[src/rtl/cache_pkg.sv]
// Shared defaults and FSM state type for the direct-mapped write-through cache.
package cache_pkg;
  localparam int CACHE_INDEX_BITS = 3;
  localparam int CACHE_ADDR_BITS  = 5;
  localparam int CACHE_DATA_BITS  = 8;

  typedef enum logic [2:0] {
    IDLE,
    LOOKUP,
    MEM_READ,
    MEM_WRITE,
    DONE
  } state_t;
endpackage

[src/rtl/cache_line_array.sv]
// Tag/data/valid storage: one word per line, synchronous write, combinational read.
module cache_line_array
  import cache_pkg::*;
#(
  parameter int INDEX_BITS = CACHE_INDEX_BITS,
  parameter int TAG_BITS   = CACHE_ADDR_BITS - CACHE_INDEX_BITS,
  parameter int DATA_BITS  = CACHE_DATA_BITS
) (
  input  logic                  clk,
  input  logic                  reset,
  input  logic                  we,
  input  logic [INDEX_BITS-1:0] idx,
  input  logic [TAG_BITS-1:0]   wtag,
  input  logic [DATA_BITS-1:0]  wdata,
  output logic                  rvalid,
  output logic [TAG_BITS-1:0]   rtag,
  output logic [DATA_BITS-1:0]  rdata
);
  localparam int LINES = 1 << INDEX_BITS;

  logic [LINES-1:0]     valid_reg;
  logic [TAG_BITS-1:0]  tag_mem  [LINES];
  logic [DATA_BITS-1:0] data_mem [LINES];

  always_ff @(posedge clk or posedge reset) begin
    if (reset) begin
      valid_reg <= '0;
    end else if (we) begin
      valid_reg[idx] <= 1'b1;
    end
  end

  // Tag and data carry no reset; only the valid bits qualify them.
  always_ff @(posedge clk) begin
    if (we && !reset) begin
      tag_mem[idx]  <= wtag;
      data_mem[idx] <= wdata;
    end
  end

  assign rvalid = valid_reg[idx];
  assign rtag   = tag_mem[idx];
  assign rdata  = data_mem[idx];
endmodule

[src/rtl/cache_controller.sv]
// Direct-mapped, write-through, no-write-allocate cache controller between a CPU
// port and a handshaked memory port.
module cache_controller
  import cache_pkg::*;
#(
  parameter int INDEX_BITS = CACHE_INDEX_BITS,
  parameter int ADDR_BITS  = CACHE_ADDR_BITS,
  parameter int DATA_BITS  = CACHE_DATA_BITS
) (
  input  logic                 clk,
  input  logic                 reset,
  input  logic                 cpu_req,
  input  logic                 cpu_we,
  input  logic [ADDR_BITS-1:0] cpu_addr,
  input  logic [DATA_BITS-1:0] cpu_wdata,
  output logic                 cpu_busy,
  output logic                 cpu_done,
  output logic                 cpu_hit,
  output logic [DATA_BITS-1:0] cpu_rdata,
  output logic                 mem_req,
  output logic                 mem_we,
  output logic [ADDR_BITS-1:0] mem_addr,
  output logic [DATA_BITS-1:0] mem_wdata,
  input  logic [DATA_BITS-1:0] mem_rdata,
  input  logic                 mem_ack
);
  localparam int TAG_BITS = ADDR_BITS - INDEX_BITS;

  state_t               state_reg, state_next;
  logic [ADDR_BITS-1:0] addr_reg;
  logic                 we_reg;
  logic [DATA_BITS-1:0] wdata_reg;
  logic                 hit_reg;
  logic                 lookup_hit_reg;
  logic [DATA_BITS-1:0] rdata_reg;

  logic                  line_valid;
  logic [TAG_BITS-1:0]   line_tag;
  logic [DATA_BITS-1:0]  line_data;
  logic                  lookup_hit;
  logic                  arr_we;
  logic [DATA_BITS-1:0]  arr_wdata;
  logic [INDEX_BITS-1:0] idx;
  logic [TAG_BITS-1:0]   tag;

  assign idx        = addr_reg[INDEX_BITS-1:0];
  assign tag        = addr_reg[ADDR_BITS-1:INDEX_BITS];
  assign lookup_hit = line_valid && (line_tag == tag);

  cache_line_array #(
    .INDEX_BITS(INDEX_BITS),
    .TAG_BITS  (TAG_BITS),
    .DATA_BITS (DATA_BITS)
  ) u_lines (
    .clk   (clk),
    .reset (reset),
    .we    (arr_we),
    .idx   (idx),
    .wtag  (tag),
    .wdata (arr_wdata),
    .rvalid(line_valid),
    .rtag  (line_tag),
    .rdata (line_data)
  );

  always_ff @(posedge clk or posedge reset) begin
    if (reset) begin
      state_reg      <= IDLE;
      addr_reg       <= '0;
      we_reg         <= 1'b0;
      wdata_reg      <= '0;
      hit_reg        <= 1'b0;
      lookup_hit_reg <= 1'b0;
      rdata_reg      <= '0;
    end else begin
      state_reg <= state_next;
      if (state_reg == IDLE && cpu_req) begin
        addr_reg  <= cpu_addr;
        we_reg    <= cpu_we;
        wdata_reg <= cpu_wdata;
      end
      // Result registers change only on the edge entering DONE so they hold between completions.
      if (state_reg == LOOKUP) begin
        lookup_hit_reg <= lookup_hit;
        if (!we_reg && lookup_hit) begin
          hit_reg   <= 1'b1;
          rdata_reg <= line_data;
        end
      end
      if (state_reg == MEM_READ && mem_ack) begin
        hit_reg   <= 1'b0;
        rdata_reg <= mem_rdata;
      end
      if (state_reg == MEM_WRITE && mem_ack) begin
        hit_reg <= lookup_hit_reg;
      end
    end
  end

  always_comb begin
    state_next = state_reg;
    arr_we     = 1'b0;
    arr_wdata  = wdata_reg;
    cpu_busy   = (state_reg != IDLE);
    cpu_done   = 1'b0;
    mem_req    = 1'b0;
    mem_we     = 1'b0;
    case (state_reg)
      IDLE: begin
        if (cpu_req) state_next = LOOKUP;
      end
      LOOKUP: begin
        if (we_reg) begin
          state_next = MEM_WRITE;
          arr_we     = lookup_hit;
        end else if (lookup_hit) begin
          state_next = DONE;
        end else begin
          state_next = MEM_READ;
        end
      end
      MEM_READ: begin
        mem_req = 1'b1;
        if (mem_ack) begin
          state_next = DONE;
          arr_we     = 1'b1;
          arr_wdata  = mem_rdata;
        end
      end
      MEM_WRITE: begin
        mem_req = 1'b1;
        mem_we  = 1'b1;
        if (mem_ack) state_next = DONE;
      end
      DONE: begin
        cpu_done   = 1'b1;
        state_next = IDLE;
      end
      default: state_next = IDLE;
    endcase
  end

  assign cpu_hit   = hit_reg;
  assign cpu_rdata = rdata_reg;
  assign mem_addr  = addr_reg;
  assign mem_wdata = wdata_reg;
endmodule

[config.mk]
export PLATFORM = ihp-sg13g2
export DESIGN_NAME = cache_controller
export DESIGN_NICKNAME = d
export VERILOG_FILES = /design/src/rtl/cache_pkg.sv /design/src/rtl/cache_line_array.sv /design/src/rtl/cache_controller.sv
export SDC_FILE = /design/constraint.sdc
export NUM_CORES = 1
export LEC_CHECK = 0
export ABC_AREA = 1
export BUFFER_PORTS_ARGS = -buffer_cell sg13g2_buf_4
export CORE_UTILIZATION = 55
export DETAILED_ROUTE_END_ITERATION = 10
export GPL_ROUTABILITY_DRIVEN = 0
export PLACE_DENSITY_LB_ADDON = 0.2
export SETUP_SLACK_MARGIN = 0.3
export SYNTH_ARGS = -nofsm -noshare
export SYNTH_HDL_FRONTEND = slang
export SYNTH_SLANG_ARGS = --single-unit
[constraint.sdc]
create_clock -name clk -period 2.2 [get_ports clk]
set_input_delay 0.33 -clock clk [delete_from_list [all_inputs] [get_ports clk]]
set_output_delay 0.33 -clock clk [all_outputs]
set_load 0.05 [all_outputs]
[ihp-sg13g2_excerpts/config.mk]
# Some lines of ihp-sg13g2/config.mk
# A value set with ?= is a default, which the design's own settings replace.
export DONT_USE_CELLS += \
sg13g2_lgcp_1 \
sg13g2_sighold \
sg13g2_slgcp_1 \
sg13g2_dfrbp_2
export IO_PLACER_V ?= Metal2
export IO_PLACER_H ?= Metal3
export MIN_ROUTING_LAYER    ?= Metal2
export MAX_ROUTING_LAYER    ?= Metal5
[ihp-sg13g2_excerpts/tech.lef]
# Some lines of ihp-sg13g2/lef/sg13g2_tech.lef
LAYER Metal2
  TYPE ROUTING ;
  DIRECTION VERTICAL ;
  PITCH 0.48 ;
  WIDTH 0.20 ;
END Metal2
LAYER Metal3
  TYPE ROUTING ;
  DIRECTION HORIZONTAL ;
  PITCH 0.42 ;
  WIDTH 0.20 ;
END Metal3
LAYER Metal4
  TYPE ROUTING ;
  DIRECTION VERTICAL ;
  PITCH 0.48 ;
  WIDTH 0.20 ;
END Metal4
LAYER Metal5
  TYPE ROUTING ;
  DIRECTION HORIZONTAL ;
  PITCH 0.42 ;
  WIDTH 0.20 ;
END Metal5
# Some lines of ihp-sg13g2/lef/sg13g2_stdcell.lef
SITE CoreSite
  CLASS CORE ;
  SIZE 0.48 BY 3.78 ;
END CoreSite
[ihp-sg13g2_excerpts/setRC.tcl]
# Some lines of ihp-sg13g2/setRC.tcl
# kohm/um and pF/um, for estimates until the routed wires are extracted.
set_layer_rc -layer Metal2 -resistance 2.53519E-03 -capacitance 1.69121E-04
set_layer_rc -layer Metal3 -resistance 1.54329E-03 -capacitance 1.82832E-04
set_layer_rc -layer Metal4 -resistance 6.31424E-04 -capacitance 1.66454E-04
set_layer_rc -layer Metal5 -resistance 6.84051E-04 -capacitance 8.57431E-05
set_wire_rc -signal -resistance 2.07259E-03 -capacitance 1.73072E-04
set_wire_rc -clock -resistance 2.48603E-03 -capacitance 1.44812E-04
[ihp-sg13g2_excerpts/cells.lib]
/* Parts of the Liberty data used for synthesis and timing (excerpt, values as in the source). It
   holds, for a selection of cell families, the type with the most instances after synthesis of run
   1. It also covers part of the worst setup path after layout of run 1. Some of that path's arcs
   have their delay table, in full. Further tables are examples, with their first few index points
   only. Everything else is left out. */
/* ihp-sg13g2/lib/sg13g2_stdcell_typ_1p20V_25C.lib */
library (sg13g2_stdcell_typ_1p20V_25C) {
  delay_model : table_lookup;
  capacitive_load_unit (1,pf);
  leakage_power_unit : "1pW";
  time_unit : "1ns";
  voltage_unit : "1V";
  nom_temperature : 25;
  nom_voltage : 1.2;
  operating_conditions (sg13g2_stdcell_typ_1p20V_25C) {
    process : 1;
    temperature : 25;
    voltage : 1.2;
  }
  lu_table_template (TIMING_DELAY_7x7ds1) {
    variable_1 : input_net_transition;
    variable_2 : total_output_net_capacitance;
  }
  power_lut_template (passive_POWER_7x1ds1) {
    variable_1 : input_transition_time;
  }
  cell (sg13g2_buf_1) {
    area : 7.2576;
    cell_leakage_power : 110.317;
    pin (X) {
      direction : "output";
      function : "A";
      timing () {
        related_pin : "A";
        timing_sense : positive_unate;
        timing_type : combinational;
        cell_fall (TIMING_DELAY_7x7ds1) {
          index_1 ("0.0186, 0.0966, 0.174, 0.3294, 0.6408, 1.263, 2.5074");
          index_2 ("0.001, 0.0234, 0.039, 0.0648, 0.108, 0.18, 0.3");
          values ( \
            "0.0526983, 0.107891, 0.142774, 0.200168, 0.296146, 0.455843, 0.722237", \
            "0.0854813, 0.142136, 0.177085, 0.234525, 0.330515, 0.491617, 0.756459", \
            "0.105421, 0.163464, 0.198522, 0.256115, 0.352066, 0.511884, 0.778005", \
            "0.132725, 0.194589, 0.229552, 0.287209, 0.383192, 0.54323, 0.809102", \
            "0.16867, 0.237272, 0.27227, 0.32979, 0.425438, 0.585066, 0.851331", \
            "0.212305, 0.292907, 0.329177, 0.387075, 0.482603, 0.641712, 0.908017", \
            "0.262584, 0.362418, 0.402889, 0.463657, 0.559591, 0.719389, 0.985341" \
          );
        }
      }
    }
    pin (A) {
      direction : "input";
      capacitance : 0.00226339;
    }
  }
  cell (sg13g2_dfrbpq_1) {
    area : 48.9888;
    cell_leakage_power : 510.516;
    pin (Q) {
      direction : "output";
      function : "IQ";
    }
    pin (CLK) {
      direction : "input";
      capacitance : 0.00276968;
      internal_power () {
        rise_power (passive_POWER_7x1ds1) {
          index_1 ("0.0186, 0.0966, 0.174");
          values ( \
            "0.0110468, 0.0106605, 0.0106869" \
          );
        }
      }
    }
    pin (D) {
      direction : "input";
      capacitance : 0.00141962;
    }
    pin (RESET_B) {
      direction : "input";
      capacitance : 0.00508666;
    }
    ff (IQ,IQN) {
      clear : "RESET_B'";
      clocked_on : "CLK";
      next_state : "D";
    }
  }
  cell (sg13g2_inv_1) {
    area : 5.4432;
    cell_leakage_power : 63.0032;
    pin (Y) {
      direction : "output";
      function : "!(A)";
    }
    pin (A) {
      direction : "input";
      capacitance : 0.00286745;
    }
  }
  cell (sg13g2_inv_2) {
    area : 7.2576;
    pin (Y) {
      direction : "output";
      function : "!(A)";
      timing () {
        related_pin : "A";
        timing_sense : negative_unate;
        timing_type : combinational;
        cell_fall (TIMING_DELAY_7x7ds1) {
          index_1 ("0.0186, 0.0966, 0.174, 0.3294, 0.6408, 1.263, 2.5074");
          index_2 ("0.001, 0.0468, 0.078, 0.1296, 0.216, 0.36, 0.6");
          values ( \
            "0.0173028, 0.0716669, 0.106156, 0.163123, 0.258475, 0.417396, 0.68226", \
            "0.0342181, 0.117249, 0.15504, 0.213225, 0.308645, 0.46743, 0.732307", \
            "0.0429622, 0.15119, 0.195612, 0.259395, 0.357625, 0.516723, 0.781222", \
            "0.0539328, 0.201876, 0.259013, 0.336465, 0.4471, 0.613105, 0.878538", \
            "0.0687964, 0.27678, 0.354385, 0.456963, 0.594909, 0.787725, 1.07158", \
            "0.0883517, 0.380479, 0.491683, 0.632519, 0.819937, 1.06572, 1.40555", \
            "0.113438, 0.515765, 0.676644, 0.88139, 1.14059, 1.48104, 1.92428" \
          );
        }
      }
    }
    pin (A) {
      direction : "input";
      capacitance : 0.00567488;
    }
  }
  cell (sg13g2_nand2_1) {
    area : 7.2576;
    cell_leakage_power : 81.2456;
    pin (Y) {
      direction : "output";
      function : "!(A*B)";
    }
    pin (A) {
      direction : "input";
      capacitance : 0.00288593;
    }
    pin (B) {
      direction : "input";
      capacitance : 0.00297812;
    }
  }
  cell (sg13g2_nand3_1) {
    area : 9.072;
    pin (Y) {
      direction : "output";
      function : "!(A*B*C)";
      timing () {
        related_pin : "A";
        timing_sense : negative_unate;
        timing_type : combinational;
        cell_fall (TIMING_DELAY_7x7ds1) {
          index_1 ("0.0186, 0.0966, 0.174, 0.3294, 0.6408, 1.263, 2.5074");
          index_2 ("0.001, 0.0234, 0.039, 0.0648, 0.108, 0.18, 0.3");
          values ( \
            "0.0439296, 0.180243, 0.273306, 0.426913, 0.684112, 1.11264, 1.82685", \
            "0.0694206, 0.217081, 0.310674, 0.464647, 0.722055, 1.15111, 1.86538", \
            "0.0856332, 0.252329, 0.347774, 0.502035, 0.759518, 1.18809, 1.90242", \
            "0.108146, 0.311207, 0.416124, 0.575859, 0.834069, 1.2623, 1.97746", \
            "0.140848, 0.401689, 0.527262, 0.708536, 0.98259, 1.41476, 2.12781", \
            "0.187646, 0.531913, 0.692326, 0.915855, 1.23504, 1.70455, 2.43509", \
            "0.254861, 0.712685, 0.926169, 1.21319, 1.61689, 2.17871, 2.99382" \
          );
        }
      }
    }
    pin (A) {
      direction : "input";
      capacitance : 0.00287977;
    }
    pin (B) {
      direction : "input";
      capacitance : 0.00300949;
    }
    pin (C) {
      direction : "input";
      capacitance : 0.00297917;
    }
  }
}
After elaboration in Yosys (flattened, before gate mapping)
Memories as Yosys holds them, arrays and structs flattened.
Cells that the tools add are included.
Operators by class
  $lt $le $gt $ge: 2
  multiply operators: 0
  shift-type cells: 0
  multiplexer cells: 26
  reduce and logical (&&, ||, !) cells: 19
  equal/unequal tests: 7
  add/sub/neg operators: 0
  divide/modulo/power cells: 0
  bitwise logic cells: 1
Operators by type and width (number)
  $mux W8: 5
  $mux W1: 13
  $mux W3: 4
  $pmux W3 S3: 1
  $reduce_bool A3 Y1: 3
  $or A8 B8 Y8: 1
  $logic_and A1 B1 Y1: 7
  $eq A3 B2 Y1 const B: 2
  $reduce_and A2 Y1: 3
  $lt A3 B4 Y1 const B: 1
  $reduce_bool A2 Y1: 2
  $bmux W1 S3: 1
  $demux W1 S3: 1
  $eq A3 B1 Y1 const B: 1
  $eq A3 B3 Y1 const B: 1
  $ge A3 B1 Y1 const B: 1
  $logic_not A3 Y1: 1
  $eq A2 B2 Y1: 1
  $logic_not A1 Y1: 2
  $ne A2 B1 Y1 const B: 1
  $ne A2 B2 Y1 const B: 1
  $pmux W1 S2: 1
  $reduce_or A2 Y1: 1
Storage, ports and cells
  output and inout port bits: 26
  register bits after elaboration: 35
  memory bits (read-only): 0
  input port bits: 26
  memories kept: 2
  latch bits: 0
  bits in writable memories: 80
Memory list
  u_lines.data_mem: depth 8, width 8, rd ports 1, clocked after Yosys merged registers in 0, write ports 1, line cache_line_array.sv:23  | logic [DATA_BITS-1:0] data_mem [LINES];
  u_lines.tag_mem: depth 8, width 2, rd ports 1, clocked after Yosys merged registers in 0, write ports 1, line cache_line_array.sv:22  | logic [TAG_BITS-1:0] tag_mem [LINES];

Longest topological paths before layout
Gate-level depths: netlist of run 1.
  depth after elaboration: 8
  gate-level depth with buffers: 18

By module
From an unflattened synthesis of run 1, not the netlist that was laid out.
Second synthesis, totals
  cells, all modules: 647
  area total of the unflattened synthesis: 10013.6 um^2
By module, submodules not included
  cache_line_array: area an instance 7555.2 um^2, instances 1, cells each 489
  cache_controller: area an instance 2458.5 um^2, instances 1, cells each 158

Worst setup path after synthesis of run 1
Ideal clock, no wire load.
  kind: input -> register
  start point: input reset
  end point: memory u_lines.data_mem[0][4] (netlist name)
  setup time: 0.125 ns
  path buffers: 2
  path slack: 0.562 ns
  data required time: 2.075 ns
  data arrival time: 1.513 ns
  cell stages on the path: 5
  cell sequence: inv_1 > buf_1 > buf_1 > nand4_1 > nand2_1
On the way
  cells in the longest elaborated chain, start to end: 4
RTL lines
  from (decl): line cache_controller.sv:11  | input logic reset,
  $logic_not A1 Y1: line cache_line_array.sv:35  | if (we && !reset) begin
  $logic_and A1 B1 Y1: line cache_line_array.sv:35
  $mux W1: line cache_line_array.sv:35
  $mux W1 (implied by the code): line cache_line_array.sv:37  | data_mem[idx] <= wdata;
  to (decl): line cache_line_array.sv:23
Every way passes these cells.

Final worst setup path of run 1
  start point: register addr_reg[2] (netlist: mem_addr[2])
  end point: memory u_lines.data_mem[1][2] (netlist name)
On the way
  cells in the longest elaborated chain, start to end: 8
  elaborated cells on any way between the ends: 10
  classes of those cells: 1 x eq/ne; 6 x mux; 2 x reduce/logical; 1 x memory
RTL lines
  from (decl): line cache_controller.sv:30  | logic [ADDR_BITS-1:0] addr_reg;
  from (signal assigned): line cache_controller.sv:78  | addr_reg <= cpu_addr;
  $mem_v2 Z8 W2 / $bmux W1 S3 (equally long branches)
  $eq A2 B2 Y1 / $mux W1 (equally long branches): line cache_controller.sv:48, cache_line_array.sv:41
  $logic_and A1 B1 Y1: line cache_controller.sv:48  | assign lookup_hit = line_valid && (line_tag == tag);
  $mux W1: line cache_controller.sv:113  | if (we_reg) begin
  $pmux W1 S2: line cache_controller.sv:108  | case (state_reg)
  $logic_and A1 B1 Y1: line cache_line_array.sv:35
  $mux W1: line cache_line_array.sv:35
  $mux W1 (implied by the code): line cache_line_array.sv:37
Several ways; a longest one is shown, not always the timed one. The select of a mux whose other input is x is not followed.

The excerpt's cells in the synthesized netlist of run 1
Instances and area
  nand2_1: number 207, area of all instances 1502.3 um^2
  dfrbpq_1: number 115, area of all instances 5633.7 um^2
  buf_1: number 35, area of all instances 254.0 um^2
  inv_1: number 29, area of all instances 157.9 um^2
  nand3_1: number 25, area of all instances 226.8 um^2
  inv_2: number 2, area of all instances 14.5 um^2
  types not in the excerpt (24): number 254, area of all instances 2818.5 um^2
  all cells: number 667, area of all instances 10607.7 um^2

Cell delays on the worst setup path of the routed design of run 1
Extracted parasitics: loads include the wires, and delays are computed at the effective capacitance, not at the whole load.
Start of the path
  kind: register -> register
  clock arrival at the launching flip-flop: 0.4199 ns
Arc by arc
  dfrbpq_2: timing arc CLK->Q, edges rise->rise, input wire delay 0.0000 ns, input slew 0.0324 ns, load capacitance 0.0436 pF, cell delay 0.2401 ns, arrival at the output 0.6600 ns
  inv_2: timing arc A->Y, edges rise->fall, input wire delay 0.0007 ns, input slew 0.0983 ns, load capacitance 0.0181 pF, cell delay 0.0655 ns, arrival at the output 0.7262 ns
  nor3_2: timing arc C->Y, edges fall->rise, input wire delay 0.0002 ns, input slew 0.0468 ns, load capacitance 0.0231 pF, cell delay 0.1554 ns, arrival at the output 0.8817 ns
  buf_1: timing arc A->X, edges rise->rise, input wire delay 0.0003 ns, input slew 0.1754 ns, load capacitance 0.0040 pF, cell delay 0.1129 ns, arrival at the output 0.9950 ns
  nand2_1: timing arc A->Y, edges rise->fall, input wire delay 0.0000 ns, input slew 0.0320 ns, load capacitance 0.0033 pF, cell delay 0.0442 ns, arrival at the output 1.0392 ns
  nand2_1: timing arc A->Y, edges fall->rise, input wire delay 0.0000 ns, input slew 0.0334 ns, load capacitance 0.0079 pF, cell delay 0.0478 ns, arrival at the output 1.0870 ns
  nor2_2: timing arc B->Y, edges rise->fall, input wire delay 0.0001 ns, input slew 0.0533 ns, load capacitance 0.0126 pF, cell delay 0.0472 ns, arrival at the output 1.1344 ns
  nand3_1: timing arc B->Y, edges fall->rise, input wire delay 0.0002 ns, input slew 0.0359 ns, load capacitance 0.0041 pF, cell delay 0.0449 ns, arrival at the output 1.1795 ns
  nor2b_2: timing arc B_N->Y, edges rise->rise, input wire delay 0.0000 ns, input slew 0.0435 ns, load capacitance 0.0110 pF, cell delay 0.1204 ns, arrival at the output 1.2999 ns
  nand3_1: timing arc B->Y, edges rise->fall, input wire delay 0.0001 ns, input slew 0.0652 ns, load capacitance 0.0083 pF, cell delay 0.1147 ns, arrival at the output 1.4146 ns
  nand2_2: timing arc A->Y, edges fall->rise, input wire delay 0.0001 ns, input slew 0.1048 ns, load capacitance 0.0393 pF, cell delay 0.1170 ns, arrival at the output 1.5317 ns
  buf_2: timing arc A->X, edges rise->rise, input wire delay 0.0011 ns, input slew 0.1039 ns, load capacitance 0.0339 pF, cell delay 0.1468 ns, arrival at the output 1.6797 ns
  nand3_1: timing arc A->Y, edges rise->fall, input wire delay 0.0006 ns, input slew 0.0795 ns, load capacitance 0.0058 pF, cell delay 0.0950 ns, arrival at the output 1.7752 ns
  buf_1: timing arc A->X, edges fall->fall, input wire delay 0.0000 ns, input slew 0.0858 ns, load capacitance 0.0391 pF, cell delay 0.1719 ns, arrival at the output 1.9471 ns
  nand2_1: timing arc A->Y, edges fall->rise, input wire delay 0.0013 ns, input slew 0.1265 ns, load capacitance 0.0052 pF, cell delay 0.0654 ns, arrival at the output 2.0138 ns
  nand2_1: timing arc A->Y, edges rise->fall, input wire delay 0.0001 ns, input slew 0.0503 ns, load capacitance 0.0029 pF, cell delay 0.0482 ns, arrival at the output 2.0620 ns
At the end point
  data arrival time: 2.0620 ns
  data required time: 2.5083 ns
  path slack: 0.4463 ns

==> flow_summary.ini, run 1 <==
[critical_path]
critical_path_arrival_ns = 2.06
slowest_stage = dfrbpq_2
worst_path_most_repeated_cell = nand2_1
path_class = reg2reg
slowest_delay_ns = 0.24
cp-start-kind = flop
cpLargestDelayFamily = simple AND/OR/NAND/NOR gates
crit_buf_inv = 4
worstSetupEndpointType = flop
critPathMaxFanout = 8
cp.required_ns = 2.51
path_cells = inv_2 > nor3_2 > buf_1 > nand2_1 > nand2_1 > nor2_2 > nand3_1 > nor2b_2 > nand3_1 > nand2_2 > buf_2 > nand3_1 > buf_1 > nand2_1 > nand2_1

[synthesis]
synth.most_common_cell = nand2_1
synth_common_cells = nand2_1 (207), dfrbpq_1 (115), nand4_1 (80)
ys_types = 30
synth_top_flop_cell = dfrbpq_1
avgSynthCellArea_um2 = 15.9
synth_cells = 667
synth_area_leader_cell = dfrbpq_1
synth_top_area_share_pct = 53.1
yosys_register_bits = 115
netlist_area_mm2 = 0.0106
synth_area_leaders = dfrbpq_1 (53%), nand2_1 (14%), nand4_1 (8.2%)
ys_seq_area_share_pct = 53.1
yosys_warnings = 1

[placement]
dp_hpwl_mm = 16.9
placedInstanceArea_mm2 = 0.0118
placedCellCount = 822
io_buffer_count = 51

[timing]
slew_viol_final = 0
max_slew.worst_pin.slew_ns = 0.549
fin_skew_ns = 0.00974
hold_viol = 0
tns_ns = 0
finalCriticalPeriod_ns = 1.75
rsz0062_at_grt = yes
drv_fanout = 1
finalCritPeriodShare_pct = 79.7
slew-limit-headroom_pct = 78.1
setup_violations = 0
fmax_ghz = 0.570

[global_route]
grt_pass1_wl_mm = 36.3
grt_pass1_vias = 5446
grt_util_metal2_pct = 27.2
grt.overflow.total = 0
grt_use_total_pct = 10.3
metal3_usage_pct = 15.0
grt_antenna_before_repair = 0
grt_max_degree = 17
busiest_layer = Metal2
metal4_usage_pct = 0.506

[flow_run]
drv_cap = 0

[clocking]
clock_latency_ns = 0.43
cts_hold_buffers = 0
cts_htree_levels = 5
cts_buffers = 49
clk_pin_slew_worst_paths_ns = 0.04
cts_tree = done
cts_root_buf = buf_4
cts_max_path_buffers = 3
cts_sinks = 115

[finish]
regMostFlops = u_lines.data_mem
areaGrowthSynthToFinish_pct = 21.8
antennaDiodeCount = 0
fin_cells = 894
fillCellCount = 926
top_regs = u_lines.data_mem x64, u_lines.tag_mem x16
stdcell_area_mm2 = 0.0129
fin_util_pct = 68.7
drive_gt1_share_pct = 17.0
largest_register_ffs = 64
nNetsFinal = 909

[routing]
drc_errors = 0
drt_iter0_markers = 400
drt_pass1_iterations = 4
via_per_inst = 6.05
dr_total_vias = 5413
wl_mm = 22.6
wire_per_inst_um = 25.3
ant_nets = 0

[floorplan]
tap_cells = 0
die_y_um = 174
dieArea_mm2 = 0.0302
start_util_pct = 56.4
pin_count = 52
die_w_um = 174
design.core.area_mm2 = 0.0188
num_rows = 36

[power]
total_power_uw = 8540
p_leak_uw = 0.440
ir_drop_uv = 12000
p_per_area_mw_per_mm2 = 661

[outcome]
status = finished, violations left
violations = max-fanout violations

[hold_path]
hold_path.class = in2reg
worst register-to-register path: stages, from the launching register on:
cell and delay [ns]:
dfrbpq_2 0.24, inv_2 0.07, nor3_2 0.16, buf_1 0.11
nand2_1 0.04, nand2_1 0.05, nor2_2 0.05, nand3_1 0.05
nor2b_2 0.12, nand3_1 0.11, nand2_2 0.12, buf_2 0.15
nand3_1 0.10, buf_1 0.17, nand2_1 0.07, nand2_1 0.05
path summary, 6_finish.rpt:
path | from | endpoint | slack, ns | cells past startpoint
min in group asynchronous | reset | mem_addr[1] | 0.58 | 4
max in group asynchronous | reset | cpu_rdata[2] | 1.10 | 6
worst min-delay path | cpu_wdata[5] | mem_wdata[5] | 0.08 | 3
worst max-delay path | mem_addr[2] | u_lines.data_mem[1][2] | 0.45 | 15
worst min register to register | u_lines.valid_reg[3] | u_lines.valid_reg[3] | 0.28 | 1
worst max register to register | mem_addr[2] | u_lines.data_mem[1][2] | 0.45 | 15
placed cells by master (no fill, tap or decap), types with 9 or more instances in the layout:
| master | count |
|---|---|
| nand2_1 | 205 |
| dfrbpq_1 | 112 |
| buf_4 | 88 |
| nand4_1 | 80 |
| tiehi | 80 |
| buf_1 | 76 |
| inv_1 | 42 |
| o21ai_1 | 28 |
| a22oi_1 | 28 |
| nand3_1 | 25 |
| nor2_1 | 23 |
| nand2_2 | 16 |
| a21oi_1 | 16 |
| buf_8 | 16 |
| buf_2 | 16 |
| a21o_1 | 9 |
kinds of logic after synthesis:
kind of cell / after synthesis / share of synthesized area (%)
AOI/OAI and AO/OA: 83 / 7.98
xor gates and xnor gates: 1 / 0.137
buffers and inverters: 94 / 8.50
DFF: 115 / 53.1
muxes: 1 / 0.171
other: 1 / 0.0684
and+or+nand+nor: 372 / 30.0
through the flow:
| stage | hold WS (ns) | setup slack [ns] |
|---|---|---|
| after floorplan | 0.263 | 0.562 |
| after global placement | 0.274 | 0.312 |
| after detailed placement | 0.276 | 0.269 |
| after CTS | 0.0668 | 0.297 |
| after global routing | 0.0533 | 0.285 |
| final | 0.0839 | 0.446 |
power breakdown:
part / total (uW) / switching, uW / internal (uW)
Sequential: 4360 / 341 / 4020
Clock: 1770 / 672 / 1100
Combinational: 2410 / 1590 / 822
area by class of cell:
| type | count | area [um2] | area share (%) |
|---|---|---|---|
| clock inverters | 13 | 70.8 | 0.548 |
| flip-flops and latches | 115 | 5640 | 43.6 |
| inverters | 33 | 194 | 1.50 |
| multi-input cells | 457 | 4080 | 31.6 |
| clock buffers | 49 | 856 | 6.63 |
| tie cells | 80 | 581 | 4.49 |
| repair buffers | 147 | 1500 | 11.6 |
layer usage:
layer   part of all wire [%]  wire [um]
Metal5                 0.080         18
Metal4                   5.4       1230
Metal3                    41       9330
Metal2                    53      12000
repair_timing:
item                                    CTS  global route
endpoints found under the setup margin    8            92
setup buffers                             2             8
resized for setup                         3            20
pin swaps                                 1             4
Power figures use the tool's default switching activity.
==> run 2: changes to the inputs <==
==> constraint.sdc (replaced) <==
create_clock -name clk -period 1.8 [get_ports clk]
set_input_delay 0.27 -clock clk [delete_from_list [all_inputs] [get_ports clk]]
set_output_delay 0.27 -clock clk [all_outputs]
set_load 0.05 [all_outputs]
==> flow_summary.ini, run 2 (synthesis results as in run 1) <==
[floorplan]
design.core.area_mm2 = 0.0188
tap_cells = 0
dieArea_mm2 = 0.0302
num_rows = 36
start_util_pct = 56.4
die_y_um = 174
die_w_um = 174
pin_count = 52

[timing]
fmax_ghz = 0.559
max_slew.worst_pin.slew_ns = 0.526
hold_viol = 0
slew-limit-headroom_pct = 79.0
drv_fanout = 1
fin_skew_ns = 0.00931
finalCritPeriodShare_pct = 99.5
slew_viol_final = 0
finalCriticalPeriod_ns = 1.79
setup_violations = 0
holdWs_ns = 0.0258
rsz0062_at_grt = yes

[finish]
top_regs = u_lines.data_mem x64, u_lines.tag_mem x16
nNetsFinal = 954
regMostFlops = u_lines.data_mem
largest_register_ffs = 64
drive_gt1_share_pct = 31.6
final_common_cell = nand2_2
antennaDiodeCount = 0
fillCellCount = 758
areaGrowthSynthToFinish_pct = 34.5
mostFrequentLayoutCells = nand2_2 (114), dfrbpq_1 (112), nand2_1 (107)

[critical_path]
cp.required_ns = 2.11
path_class = reg2reg
cp-start-kind = flop
worst_path_most_repeated_cell = nand2_2
slowest_stage = dfrbpq_2
slowest_delay_ns = 0.23
path_cells = buf_1 > nor3_2 > nand2_2 > nand2_2 > nor2_2 > nand3_1 > nor2b_2 > nand3_1 > nand2_2 > buf_2 > buf_8 > nand3_1 > buf_4 > nand2_2 > nand2_1
timing.rr.start = mem_addr[0]
critPathMaxFanout = 7
critPathLaunch = mem_addr[0]
r2r_setup_slack_ns = 0.01
worstSetupEndpointType = flop
critical_path_arrival_ns = 2.10

[global_route]
grt_antenna_before_repair = 0
grt.overflow.total = 0
grt_max_degree = 17
grt_use_total_pct = 10.6
grt_pass1_vias = 5518
grt_pass1_wl_mm = 37.0

[routing]
wl_metal3_mm = 9.79
wire_per_inst_um = 26.4
drc_errors = 0
wl_mm = 24.8
wl_metal2_mm = 12.9
dr_total_vias = 5869
ant_nets = 0
via_per_inst = 6.25
drt_pass1_iterations = 5
drt_iter0_markers = 556
metal4_wirelength_mm = 2.14

[flow_run]
drv_cap = 0

[clocking]
cts_max_path_buffers = 3
cts_root_buf = buf_4
clk_pin_slew_worst_paths_ns = 0.04
cts_htree_levels = 5
cts_tree = done
clock_latency_ns = 0.43
cts_sinks = 115
cts_buffers = 49

[hold_path]
hold_path.startpoint = cpu_addr[4]
hold_path.class = in2reg

[placement]
io_buffer_count = 51
dp_hpwl_mm = 17.0

[outcome]
violations = max-fanout violations
status = finished, violations left

[power]
p_leak_uw = 0.409
total_power_uw = 11300
ir_drop_uv = 12800
p_per_area_mw_per_mm2 = 791
==> run 2: changes by cell type in the layout (fill, tap and decap cells not counted) <==
cell | previous run | this run
buf_8 | 16 | 36
buf_16 | 0 | 6
inv_4 | 2 | 3
dlygate4sd3_1 | 0 | 3
nor2_2 | 6 | 9
nand2_1 | 205 | 107
nand2_2 | 16 | 114
buf_2 | 16 | 27
nand2b_2 | 0 | 1
buf_1 | 76 | 75
inv_2 | 2 | 1
buf_4 | 88 | 94
nand2b_1 | 3 | 2
nor2_1 | 23 | 20
==> run 2: final timing paths <==
kind                                          end  cells after the start
setup reg to reg           u_lines.data_mem[4][4]                     15
hold / removal                        mem_addr[4]                      3
min in group asynchronous             mem_addr[2]                      3
setup / recovery           u_lines.data_mem[4][4]                     15
hold reg to reg              u_lines.valid_reg[3]                      1
max in group asynchronous            cpu_rdata[7]                      5
==> run 2: critical path, delay by kind of cell (launching register included) <==
kind	cells	cell delay (ns)
buffers and inverters	4	0.43
flip-flops	1	0.23
AND/OR/NAND/NOR	11	1.02
==> run 2: metrics by stage <==
step                      instances  utilization (%)  worst slack [ns]  setup TNS (ns)  area (um2)
after floorplan                 746                -             0.323               0       11200
after global placement          828             63.3            0.0346               0       11900
after detailed placement        829             63.3           -0.0579          -0.297       11900
after CTS                       918             72.1             0.123               0       13600
after global routing            939             75.8           -0.0648           -1.41       14300
final                           939             75.8           0.00980               0       14300
==> run 2: repair_timing <==
action	CTS	global route
setup buffers	27	18
hold endpoints to repair	0	3
hold buffers	0	3
pin swaps	18	35
endpoints found under the setup margin	97	99
resized for setup	102	94
==> run 2: metal layers <==
layer | vias up | share of wire, % | global-route usage (%)
Metal1 | 2826 | - | -
Metal2 | 2682 | 52 | 28.0
Metal3 | 349 | 39 | 15.2
Metal4 | 12 | 8.6 | 0.789
Metal5 | - | 0.12 | 0
==> run 2: power breakdown <==
part | switching (uW) | internal, uW
clock | 831 | 1340
combinational | 2160 | 1570
sequential | 477 | 4910
total | 3470 | 7810
==> run 2: final cells by class <==
cell class                 count  area [um2]  area share, %
sequential                   115        5640           39.5
multi-input combinational    457        4460           31.2
timing repair buffer         192        2470           17.3
clock buffer                  49         856           6.00
tie                           80         581           4.07
inverter                      33         198           1.39
clock inverter                13        70.8          0.496
